<file path="src/rtl/bit32_demux1to2_stream_pkg.sv">
`default_nettype none
// ============================================================================
// Module   : bit32_demux1to2_stream_pkg
// Brief    : Shared defaults and select encodings for the 1-to-2 stream demux.
// Revision : 1.0 - initial release
// ============================================================================
package bit32_demux1to2_stream_pkg;

  localparam int WIDTH_DEF = 32;
  localparam int CNT_W_DEF = 16;

  // in_sel encodings naming the destination port
  localparam logic SEL_PORT0 = 1'b0;
  localparam logic SEL_PORT1 = 1'b1;

endpackage : bit32_demux1to2_stream_pkg
`default_nettype wire

</file>
<file path="src/rtl/bit32_demux1to2_stream_demux_out_slot.sv">
`default_nettype none
// ============================================================================
// Module   : demux_out_slot
// Brief    : One output port of the demux: a single registered data/valid slot
//            with load/drain handling and a wrapping transfer counter.
// Revision : 1.0 - initial release
// ============================================================================
module demux_out_slot
  import bit32_demux1to2_stream_pkg::*;
#(
  parameter int WIDTH = WIDTH_DEF,
  parameter int CNT_W = CNT_W_DEF
) (
  input  logic             clk,
  input  logic             rst,
  input  logic             load,
  input  logic [WIDTH-1:0] load_data,
  input  logic             ready,
  output logic [WIDTH-1:0] data,
  output logic             valid,
  output logic [CNT_W-1:0] cnt
);

  logic xfer;

  assign xfer = valid && ready;

  // Slot register: a load always wins (covers drain-and-refill); a drain alone empties the slot.
  always_ff @(posedge clk) begin
    if (rst) begin
      data  <= '0;
      valid <= 1'b0;
    end else if (load) begin
      data  <= load_data;
      valid <= 1'b1;
    end else if (xfer) begin
      valid <= 1'b0;
    end
  end

  // Count completed transfers on this port; wraps silently.
  always_ff @(posedge clk) begin
    if (rst) begin
      cnt <= '0;
    end else if (xfer) begin
      cnt <= cnt + 1'b1;
    end
  end

endmodule : demux_out_slot
`default_nettype wire

</file>
<file path="src/rtl/bit32_demux1to2_stream.sv">
`default_nettype none
// ============================================================================
// Module   : bit32_demux1to2_stream
// Brief    : 1-to-2 valid/ready stream demultiplexer. Each input word is
//            steered by in_sel into one of two registered output slots.
// Revision : 1.0 - initial release
// ============================================================================
module bit32_demux1to2_stream
  import bit32_demux1to2_stream_pkg::*;
#(
  parameter int WIDTH = WIDTH_DEF,
  parameter int CNT_W = CNT_W_DEF
) (
  input  logic             clk,
  input  logic             rst,
  input  logic [WIDTH-1:0] in_data,
  input  logic             in_sel,
  input  logic             in_valid,
  output logic             in_ready,
  output logic [WIDTH-1:0] out0_data,
  output logic             out0_valid,
  input  logic             out0_ready,
  output logic [WIDTH-1:0] out1_data,
  output logic             out1_valid,
  input  logic             out1_ready,
  output logic [CNT_W-1:0] cnt0,
  output logic [CNT_W-1:0] cnt1
);

  logic accept;
  logic load0;
  logic load1;

  // Readiness looks only at the selected port, so a stalled port never blocks the other one.
  always_comb begin
    in_ready = 1'b0;
    if (in_sel == SEL_PORT1) begin
      in_ready = !out1_valid || out1_ready;
    end else begin
      in_ready = !out0_valid || out0_ready;
    end
  end

  assign accept = in_valid && in_ready;
  assign load0  = accept && (in_sel == SEL_PORT0);
  assign load1  = accept && (in_sel == SEL_PORT1);

  demux_out_slot #(
    .WIDTH (WIDTH),
    .CNT_W (CNT_W)
  ) u_slot0 (
    .clk       (clk),
    .rst       (rst),
    .load      (load0),
    .load_data (in_data),
    .ready     (out0_ready),
    .data      (out0_data),
    .valid     (out0_valid),
    .cnt       (cnt0)
  );

  demux_out_slot #(
    .WIDTH (WIDTH),
    .CNT_W (CNT_W)
  ) u_slot1 (
    .clk       (clk),
    .rst       (rst),
    .load      (load1),
    .load_data (in_data),
    .ready     (out1_ready),
    .data      (out1_data),
    .valid     (out1_valid),
    .cnt       (cnt1)
  );

endmodule : bit32_demux1to2_stream
`default_nettype wire

</file>
<file path="config.mk">
export PLATFORM = asap7
export DESIGN_NAME = bit32_demux1to2_stream
export DESIGN_NICKNAME = d
export VERILOG_FILES = /design/src/rtl/bit32_demux1to2_stream_pkg.sv /design/src/rtl/bit32_demux1to2_stream_demux_out_slot.sv /design/src/rtl/bit32_demux1to2_stream.sv
export SDC_FILE = /design/constraint.sdc
export NUM_CORES = 1
export LEC_CHECK = 0
export CORE_MARGIN = 0.5
export CORE_UTILIZATION = 35
export CORNER = BC
export CTS_CLUSTER_DIAMETER = 25
export CTS_CLUSTER_SIZE = 30
export DETAILED_ROUTE_END_ITERATION = 16
export DONT_BUFFER_PORTS = 1
export GPL_TIMING_DRIVEN = 0
export PLACE_DENSITY = 0.47
export SYNTH_ARGS = -nofsm -noshare
export SYNTH_HDL_FRONTEND = slang
export SYNTH_HIERARCHICAL = 1
export SYNTH_MINIMUM_KEEP_SIZE = 0
export SYNTH_SLANG_ARGS = --single-unit
</file>
<file path="constraint.sdc">
# times in ps, capacitances in fF
create_clock -name clk -period 200 [get_ports clk]
set_input_delay 40 -clock clk [delete_from_list [all_inputs] [get_ports clk]]
set_output_delay 40 -clock clk [all_outputs]
set_load 2 [all_outputs]
</file>
==> qor.csv, run 1 <==
stage,metric,value,unit
yosys,Synth area leader,DFFHQNx1,
yosys,syn_nets,540,
yosys,synthesized flop and latch total,98,
floorplan,Core Box Area,176,µm²
critical_path,Arrival @ worst endpoint,151,ps
floorplan,die area,207,µm²
yosys,Yosys cell types,25,
critical_path,most frequent CP cell,INVx2,
timing,RSZ-0062 raised after global routing,no,
floorplan,die outline height,14.4,µm
power_and_ir_drop,total power,1440,µW
power_and_ir_drop,Leakage,0.0424,µW
critical_path,crit-path max cell delay,44,ps
hold_path,min-delay worst type,input pin to flip-flop,
clock_tree,Clock Latency Late Sink,50,ps
routing,drc violations,0,
clock_tree,clk slew on worst S/H paths,21,ps
routing,highest metal used,M5,
timing,setup_tns,0,ps
yosys,combinational family with the most area after synthesis,simple AND/OR/NAND/NOR gates,
layout,Non-Filler Instances,652,
layout,"most common cell after layout, fill and taps aside",DFFHQNx1,
critical_path,launching point of the worst reg2reg path,u_slot0/valid,
floorplan,Starting Density,0.355,
grt,first-pass GRT wire length,2120,µm
grt,GRT Total Usage,0.0806,
critical_path,R2R cell count,7,
yosys,cells after synthesis,502,
critical_path,Setup crit start kind,flip-flop,
power_and_ir_drop,Power Dens Cells,20500,nW/µm²
clock_tree,# H-tree levels,3,
routing,DR vias/cell,6.96,
grt,vias in the first global route,4238,
layout,nets,587,
critical_path,R2R setup slack,11,ps
run,Max-Cap Viols,0,
grt,largest net degree at the start of global routing,17,
clock_tree,CTS tree,done,
timing,Worst slew margin,0.865,
timing,f_max,5230,MHz
timing,"Setup violations, final",0,
layout,Fill cells,952,
routing,routed len/inst,2.13,µm
power_and_ir_drop,Peak VDD IR,5.61,mV
timing,minimum clock period,191,ps
critical_path,WP data required,160,ps
yosys,xor-xnor portion of the synthesized cell area,0.0102,
place,Placed Area,65.6,µm²
timing,Clock Skew,3.45,ps
critical_path,crit path cell chain,INVx2 -> INVx2 -> OR3x1 -> OA21x2,
routing,Routed M4 length,120,µm
critical_path,crit path kind,flip-flop to primary output,
layout,Ant. Diodes,0,
yosys,synthesized area per cell,0.125,µm²
routing,vias,4538,
routing,final wirelength,1390,µm
floorplan,DIE WIDTH,14.4,µm
timing,fin crit share,0.957,
yosys,sequential share of the synthesized area,0.456,
timing,Slew Limit Fails,0,
timing,Slew @ Worst Pin,43.4,ps
critical_path,CP Max Fanout,4,
layout,fin area,70.5,µm²
timing,Final Hold Vio Count,0,
yosys,Compound-Gate Fraction of Synth Area,0.183,
routing,wire length on M2,591,µm
critical_path,Worst Setup SP,u_slot1/valid,
floorplan,std cell rows,49,
place,RD Place Congestion,0.529,
yosys,ranking of synthesized cells by area,"DFFHQNx1 46%, OA211x2 12%, NAND2x1 9.1%, INVx1 7.1%, BUFx2 2.8%",
outcome,status,completed,
clock_tree,Num CTS Buffers,9,
routing,DR iter-0 viols,94,
layout,synth-to-layout area growth,12.4,%
floorplan,# IOs,137,
yosys,Adder-Cell Fraction of Synth Area,0,
critical_path,CP endpoint kind,primary output,
grt,GRT Residual Overflow,0,
layout,most frequent cells in the layout,"98 x DFFHQNx1, 97 x INVx1, 67 x OA211x2",
layout,utilization after layout,0.400,
clock_tree,CTS root buffer,BUFx4,
routing,post-route ant nets,0,
place,post-DP HPWL,992,µm
hold_path,HP Start,out1_ready,
routing,number of detailed-route iterations in the first pass,3,
clock_tree,worst-case clock buffer depth,2,
place,dpl cells,600,
layout,ratio of cells with drive above 1 in the final layout,0.350,
critical_path,CP max stage cell,DFFHQNx1,
hold_path,hold path cells,2,
yosys,total number of yosys warnings,34,
clock_tree,# clock sinks,98,
yosys,Synth top area share,0.456,
yosys,Synth Cell Area,62.7,µm²
place,port buffer count,0,
yosys,simple-gate share of the synthesized area,0.235,
routing,M3 WL,616,µm
critical path, delay by kind of cell, from the launching register on:
kind            cells  cell delay (ps)
compound gates      1               15
buf+inv             2               22
flops               1               44
simple gates        1               20
repair_timing:
| action | 4_1_cts | 5_1_grt |
|---|---|---|
| endpoints found under the setup margin | 63 | 29 |
| hold endpoints to repair | 74 | 0 |
| resized for setup | 9 | 7 |
| setup buffers | 1 | 0 |
| hold buffers | 35 | 0 |
worst paths after layout:
path                            to
hold reg to reg     u_slot1/cnt[3]
hold / removal      u_slot1/cnt[0]
setup reg to reg  u_slot0/data[15]
setup / recovery          in_ready
cells by family (layout without fill, tap and decap cells):
| group | after synthesis | in the layout |
|---|---|---|
| xor gates and xnor gates | 4 | 4 |
| and+or+nand+nor | 161 | 161 |
| buffers and inverters | 139 | 191 |
| AOI/OAI and AO/OA | 100 | 100 |
| DFF | 98 | 98 |
sequential cells by signal, summed over array words and instances (netlist names):
register	count
u_slot0/data	32
u_slot1/data	32
u_slot0/cnt	16
u_slot1/cnt	16
u_slot0/valid	1
u_slot1/valid	1
stage by stage:
stage                     hold slack (ps)  setup WS, ps
after global routing                 3.72          1.44
after global placement               49.5         -20.8
after detailed placement             50.0         -22.5
final                                6.55          8.68
after floorplan                      47.5          3.06
after CTS                            4.31          1.05
layout make-up:
cell class                      instances  area (µm²)  share of cell area
Buffer                                 30        2.62              0.0372
Clock buffer                           11        1.39              0.0196
Clock inverter                          5       0.612             0.00868
Inverter                              109        4.94              0.0701
Multi-Input combinational cell        265        26.9               0.381
Sequential cell                        98        28.6               0.405
Tap cell                               98        2.86              0.0405
Timing Repair Buffer                   36        2.64              0.0374
synth_stat cells:
cell type and count:
AO31x2 4, OR3x4 2, BUFx6f 2, AO21x1 18, OR3x1 17, BUFx2 24
OA211x2 67, DFFHQNx1 98, NOR2x1 20, AND2x2 8, INVx1 102, AND4x1 2
AND3x2 2, BUFx3 4, AO21x2 4, OA21x2 5, OR2x2 4, OAI21x1 2
OR5x1 2, AND3x1 17, AND5x1 10, XNOR2x2 4, NAND2x1 65, OR4x1 12
INVx2 7
metal layers:
layer	vias to the layer above	track usage
M4	77	0.0288
M5	0	0.0322
M2	2456	0.187
M3	268	0.149
M1	1737	-
M6	0	0
M7	-	0
report_power, final:
part | switching [µW] | internal (µW) | total, µW
logic | 98.6 | 81.0 | 180
clock network | 269 | 191 | 461
registers | 26.0 | 777 | 803
total | 394 | 1050 | 1440
(Power assumes the default switching activity.)
==> run 2: changes to the inputs <==
ABC_AREA = 1   (was default)
CTS_CLUSTER_DIAMETER = default   (was 25)
==> qor.csv, run 2 <==
stage,metric,value,unit
outcome,status,completed,
timing,Final WS setup,11.2,ps
grt,GRT Residual Overflow,0,
grt,GRT Total Usage,0.0812,
yosys,synthesized flop and latch total,98,
yosys,total number of yosys warnings,34,
clock_tree,post-CTS setup buffers,0,
critical_path,crit path kind,flip-flop to primary output,
timing,RSZ-0062 raised after global routing,no,
yosys,sequential share of the synthesized area,0.430,
timing,setup_tns,0,ps
place,dpl cells,627,
critical_path,Setup crit start kind,flip-flop,
layout,utilization after layout,0.403,
place,port buffer count,0,
yosys,ranking of synthesized cells by area,"DFFHQNx1 43%, OA21x2 21%, INVx1 6.6%, NOR2x1 4.5%, OAI21x1 3.2%",
hold_path,HP Start,in_data[25],
place,post-DP HPWL,1050,µm
place,Setup WS pre-CTS,2.10,ps
clock_tree,clk slew on worst S/H paths,22,ps
critical_path,launching point of the worst reg2reg path,u_slot1/valid,
yosys,Synth Cell Area,66.5,µm²
yosys,commonest cells in the netlist,"138 x OA21x2, 101 x INVx1, 98 x DFFHQNx1",
routing,drc violations,0,
routing,wire length on M2,566,µm
clock_tree,CTS root buffer,BUFx4,
timing,Slew @ Worst Pin,47.5,ps
clock_tree,Clock Latency Late Sink,49,ps
power_and_ir_drop,switching part of the total,0.255,
floorplan,Starting Density,0.359,
yosys,Synth top area share,0.430,
critical_path,WP data required,160,ps
timing,Clock Skew,3.22,ps
layout,synth-to-layout area growth,12.4,%
routing,DR iter-0 viols,52,
floorplan,# IOs,137,
routing,vias,4396,
critical_path,R2R cell count,6,
routing,DR vias/cell,6.40,
floorplan,die area,219,µm²
timing,"Setup violations, final",0,
timing,minimum clock period,189,ps
layout,"most common cell after layout, fill and taps aside",OA21x2,
power_and_ir_drop,Peak VDD IR,4.44,mV
timing,final hold slack,3.88,ps
clock_tree,# H-tree levels,3,
critical_path,crit-path max cell delay,48,ps
clock_tree,Num CTS Buffers,9,
power_and_ir_drop,Flop pwr share,0.526,
layout,ratio of cells with drive above 1 in the final layout,0.477,
timing,Worst slew margin,0.852,
hold_path,Hold Path End,u_slot1/data[25],
yosys,syn_nets,565,
yosys,cells after synthesis,527,
timing,f_max,5300,MHz
layout,nets,621,
yosys,Yosys cell types,21,
floorplan,Core Box Area,185,µm²
routing,number of detailed-route iterations in the first pass,3,
routing,final wirelength,1430,µm
power_and_ir_drop,Switch Pwr,382,µW
power_and_ir_drop,part of the power in the clock network,0.331,
routing,routed len/inst,2.08,µm
power_and_ir_drop,Int Power,1120,µW
floorplan,DIE WIDTH,14.8,µm
yosys,synthesized area per cell,0.126,µm²
critical_path,CP max stage cell,DFFHQNx1,
routing,post-route ant nets,0,
floorplan,std cell rows,50,
yosys,most used flip-flop cell after synthesis,DFFHQNx1,
routing,Routed M4 length,141,µm
yosys,Synth area leader,DFFHQNx1,
grt,largest net degree at the start of global routing,16,
critical_path,Worst R2R End,u_slot1/data[18],
layout,Largest regs,"u_slot0/data x32, u_slot1/data x32",
yosys,Post-synth ARST share,0,
layout,most frequent cells in the layout,"138 x OA21x2, 99 x INVx1, 98 x DFFHQNx1",
power_and_ir_drop,Power Dens Cells,20100,nW/µm²
run,Max-Cap Viols,0,
hold_path,hold path cells,2,
critical_path,crit path cell chain,INVx2 -> INVx1 -> OAI21x1 -> NAND2x2,
grt,vias in the first global route,4320,
critical_path,Crit path buffers/inverters,2,
clock_tree,# clock sinks,98,
power_and_ir_drop,Comb pwr share,0.143,
layout,Non-Filler Instances,687,
place,RD Place Congestion,0.573,
timing,fin crit share,0.944,
critical_path,R2R setup slack,16,ps
critical_path,CP Max Fanout,5,
power_and_ir_drop,Leakage,0.0435,µW
clock_tree,CTS tree,done,
yosys,top-count cell post-synth,OA21x2,
critical_path,critical path's top delay family,flip-flops,
clock_tree,worst-case clock buffer depth,2,
layout,Ant. Diodes,0,
floorplan,die outline height,14.8,µm
grt,first-pass GRT wire length,2160,µm
timing,Slew Limit Fails,0,
critical_path,Arrival @ worst endpoint,149,ps
routing,M3 WL,653,µm
critical_path,CP endpoint kind,primary output,
timing,Final Hold Vio Count,0,
hold_path,min-delay worst type,input pin to flip-flop,
==> run 2: routing by layer <==
metal	vias up	GRT usage	share of wire
M1	1755	-	-
M2	2325	0.174	0.40
M3	229	0.158	0.46
M4	87	0.0375	0.099
M5	0	0.0282	0.046
M6	0	0	0
M7	-	0	0
==> run 2: through the flow <==
step	instance area (µm²)	total power [µW]
2_1_floorplan	66.5	986
3_3_place_gp	69.4	1010
3_5_place_dp	69.4	1010
4_1_cts	73.8	1500
5_1_grt	74.7	1540
6_report	74.7	1500
==> run 2: power by group through the flow <==
stage	Clock [µW]	Sequential, µW	Combinational (µW)
finish	496	788	214
global route	526	789	224
CTS	505	788	211
detailed placement	0	817	191
global placement	0	817	190
floorplan	0	816	170
==> run 2: worst max path at each step <==
stage,start,end,depth (start not counted)
floorplan,u_slot0/valid,u_slot0/data[0],6
global placement,u_slot0/valid,u_slot0/data[0],6
detailed placement,u_slot0/valid,u_slot0/data[0],6
CTS,u_slot1/valid,in_ready,4
global route,u_slot0/valid,in_ready,4
finish,u_slot0/valid,in_ready,4
==> run 2: cells by family (layout without fill, tap and decap cells) <==
| group | Yosys count | in the layout | synth area share |
|---|---|---|---|
| buf+inv | 144 | 204 | 0.111 |
| simple gates | 109 | 109 | 0.182 |
| flops | 98 | 98 | 0.430 |
| compound gates | 176 | 176 | 0.277 |
==> run 2: cell type report <==
type                            instances  area [µm²]
Fill cell                             962         110
Clock inverter                          2       0.175
Inverter                              120        5.69
Sequential cell                        98        28.6
Timing Repair Buffer                   45        3.28
Clock buffer                           13        1.82
Multi-Input combinational cell        285        30.5
Buffer                                 24        1.75
Tap cell                              100        2.92
==> run 2: timing repair <==
item,4_1_cts,5_1_grt
resized for setup,1,1
hold buffers,33,12
setup endpoints to repair,1,31
endpoints found under the hold margin,68,17
==> run 3: changes to the inputs <==
==> constraint.sdc (replaced) <==
# times in ps, capacitances in fF
create_clock -name clk -period 200 [get_ports clk]
set_input_delay 10 -clock clk [delete_from_list [all_inputs] [get_ports clk]]
set_output_delay 10 -clock clk [all_outputs]
set_load 2 [all_outputs]
==> qor.csv, run 3 (same netlist as run 2, synthesis figures left out) <==
stage,metric,value,unit
timing,minimum clock period,184,ps
clock_tree,Clock Latency Late Sink,49,ps
routing,DR iter-0 viols,69,
place,Setup WS pre-CTS,2.10,ps
critical_path,CP Max Fanout,10,
layout,ratio of cells with drive above 1 in the final layout,0.552,
floorplan,die area,219,µm²
clock_tree,Num CTS Buffers,9,
floorplan,DIE WIDTH,14.8,µm
power_and_ir_drop,Leakage,0.0479,µW
layout,Ant. Diodes,0,
layout,Largest regs,"u_slot0/data x32, u_slot1/data x32",
clock_tree,worst-case clock buffer depth,2,
layout,synth-to-layout area growth,23.2,%
timing,fin crit share,0.919,
timing,RSZ-0062 raised after global routing,no,
critical_path,Arrival @ worst endpoint,225,ps
routing,number of detailed-route iterations in the first pass,3,
layout,"most common cell after layout, fill and taps aside",BUFx2,
timing,Clock Skew,3.36,ps
timing,f_max,5440,MHz
place,port buffer count,0,
timing,Slew @ Worst Pin,47.5,ps
floorplan,Starting Density,0.359,
timing,Slew Limit Fails,0,
routing,drc violations,0,
timing,Worst slew margin,0.852,
clock_tree,# H-tree levels,3,
clock_tree,CTS root buffer,BUFx4,
routing,routed len/inst,1.92,µm
layout,nets,720,
grt,GRT Total Usage,0.0855,
grt,first-pass GRT wire length,2290,µm
grt,vias in the first global route,4793,
routing,final wirelength,1510,µm
outcome,status,completed,
routing,post-route ant nets,0,
place,post-DP HPWL,1050,µm
critical_path,Setup crit start kind,flip-flop,
run,Max-Cap Viols,0,
critical_path,CP endpoint kind,flip-flop,
clock_tree,# clock sinks,98,
floorplan,die outline height,14.8,µm
timing,Final WS setup,16.3,ps
grt,GRT Residual Overflow,0,
floorplan,Core Box Area,185,µm²
floorplan,# IOs,137,
routing,DR vias/cell,6.18,
timing,setup_tns,0,ps
clock_tree,clk slew on worst S/H paths,22,ps
grt,largest net degree at the start of global routing,16,
layout,most frequent cells in the layout,"168 x BUFx2, 138 x OA21x2, 99 x INVx1",
routing,vias,4856,
critical_path,WP data required,242,ps
timing,Final Hold Vio Count,0,
power_and_ir_drop,Power Dens Cells,18800,nW/µm²
critical_path,crit path kind,flip-flop to flip-flop,
hold_path,min-delay worst type,input pin to flip-flop,
place,RD Place Congestion,0.573,
timing,"Setup violations, final",0,
clock_tree,CTS tree,done,
floorplan,std cell rows,50,
layout,utilization after layout,0.442,
power_and_ir_drop,Peak VDD IR,4.50,mV
==> run 3: worst paths after layout <==
check	startpoint	endpoint	slack [ps]	depth (start not counted)
worst max-delay path	u_slot1/valid	u_slot1/data[13]	16	6
worst min-delay path	in_sel	u_slot1/data[24]	4	5
worst max register to register	u_slot1/valid	u_slot1/data[13]	16	6
worst min register to register	u_slot0/cnt[5]	u_slot0/cnt[5]	44	1
==> run 3: timing repair <==
action	4_1_cts	5_1_grt
hold buffers	129	15
endpoints found under the setup margin	0	60
gates resized for setup	0	2
endpoints found under the hold margin	76	28
setup buffers	0	0
==> run 3: where the power goes <==
part / switching (µW) / internal (µW)
logic: 126 / 132
registers: 11.5 / 777
clock network: 258 / 239
total: 396 / 1150
==> run 3: worst max-delay path: stages (launching register included) <==
cell and delay (ps):
DFFHQNx1 48, INVx2 19, AOI211x1 17, BUFx2 23
INVx1 18, BUFx2 27, OA21x2 21
==> run 3: metrics by stage <==
step	instances	hold WS, ps	total power [µW]	cell area (µm²)
after floorplan	527	14.8	986	66.5
after global placement	627	15.2	1010	69.4
after detailed placement	627	15.3	1010	69.4
after CTS	771	-4.30	1550	80.8
after global routing	786	2.47	1590	81.9
final	786	4.14	1540	81.9
==> run 3: layout make-up <==
cell class / count / area (µm²)
inverters: 120 / 5.69
plain buffers: 24 / 1.75
well taps: 100 / 2.92
flip-flops and latches: 98 / 28.6
repair buffers: 144 / 10.5
clock buffers: 13 / 1.82
multi-input cells: 285 / 30.5
fillers: 943 / 103
clock inverters: 2 / 0.175
==> run 3: per-layer routing <==
layer	track usage	wire [µm]	up-vias
M1	-	-	1953
M6	0	0	0
M4	0.0357	145	88
M5	0.0286	67	0
M7	0	0	-
M2	0.184	593	2557
M3	0.170	707	258
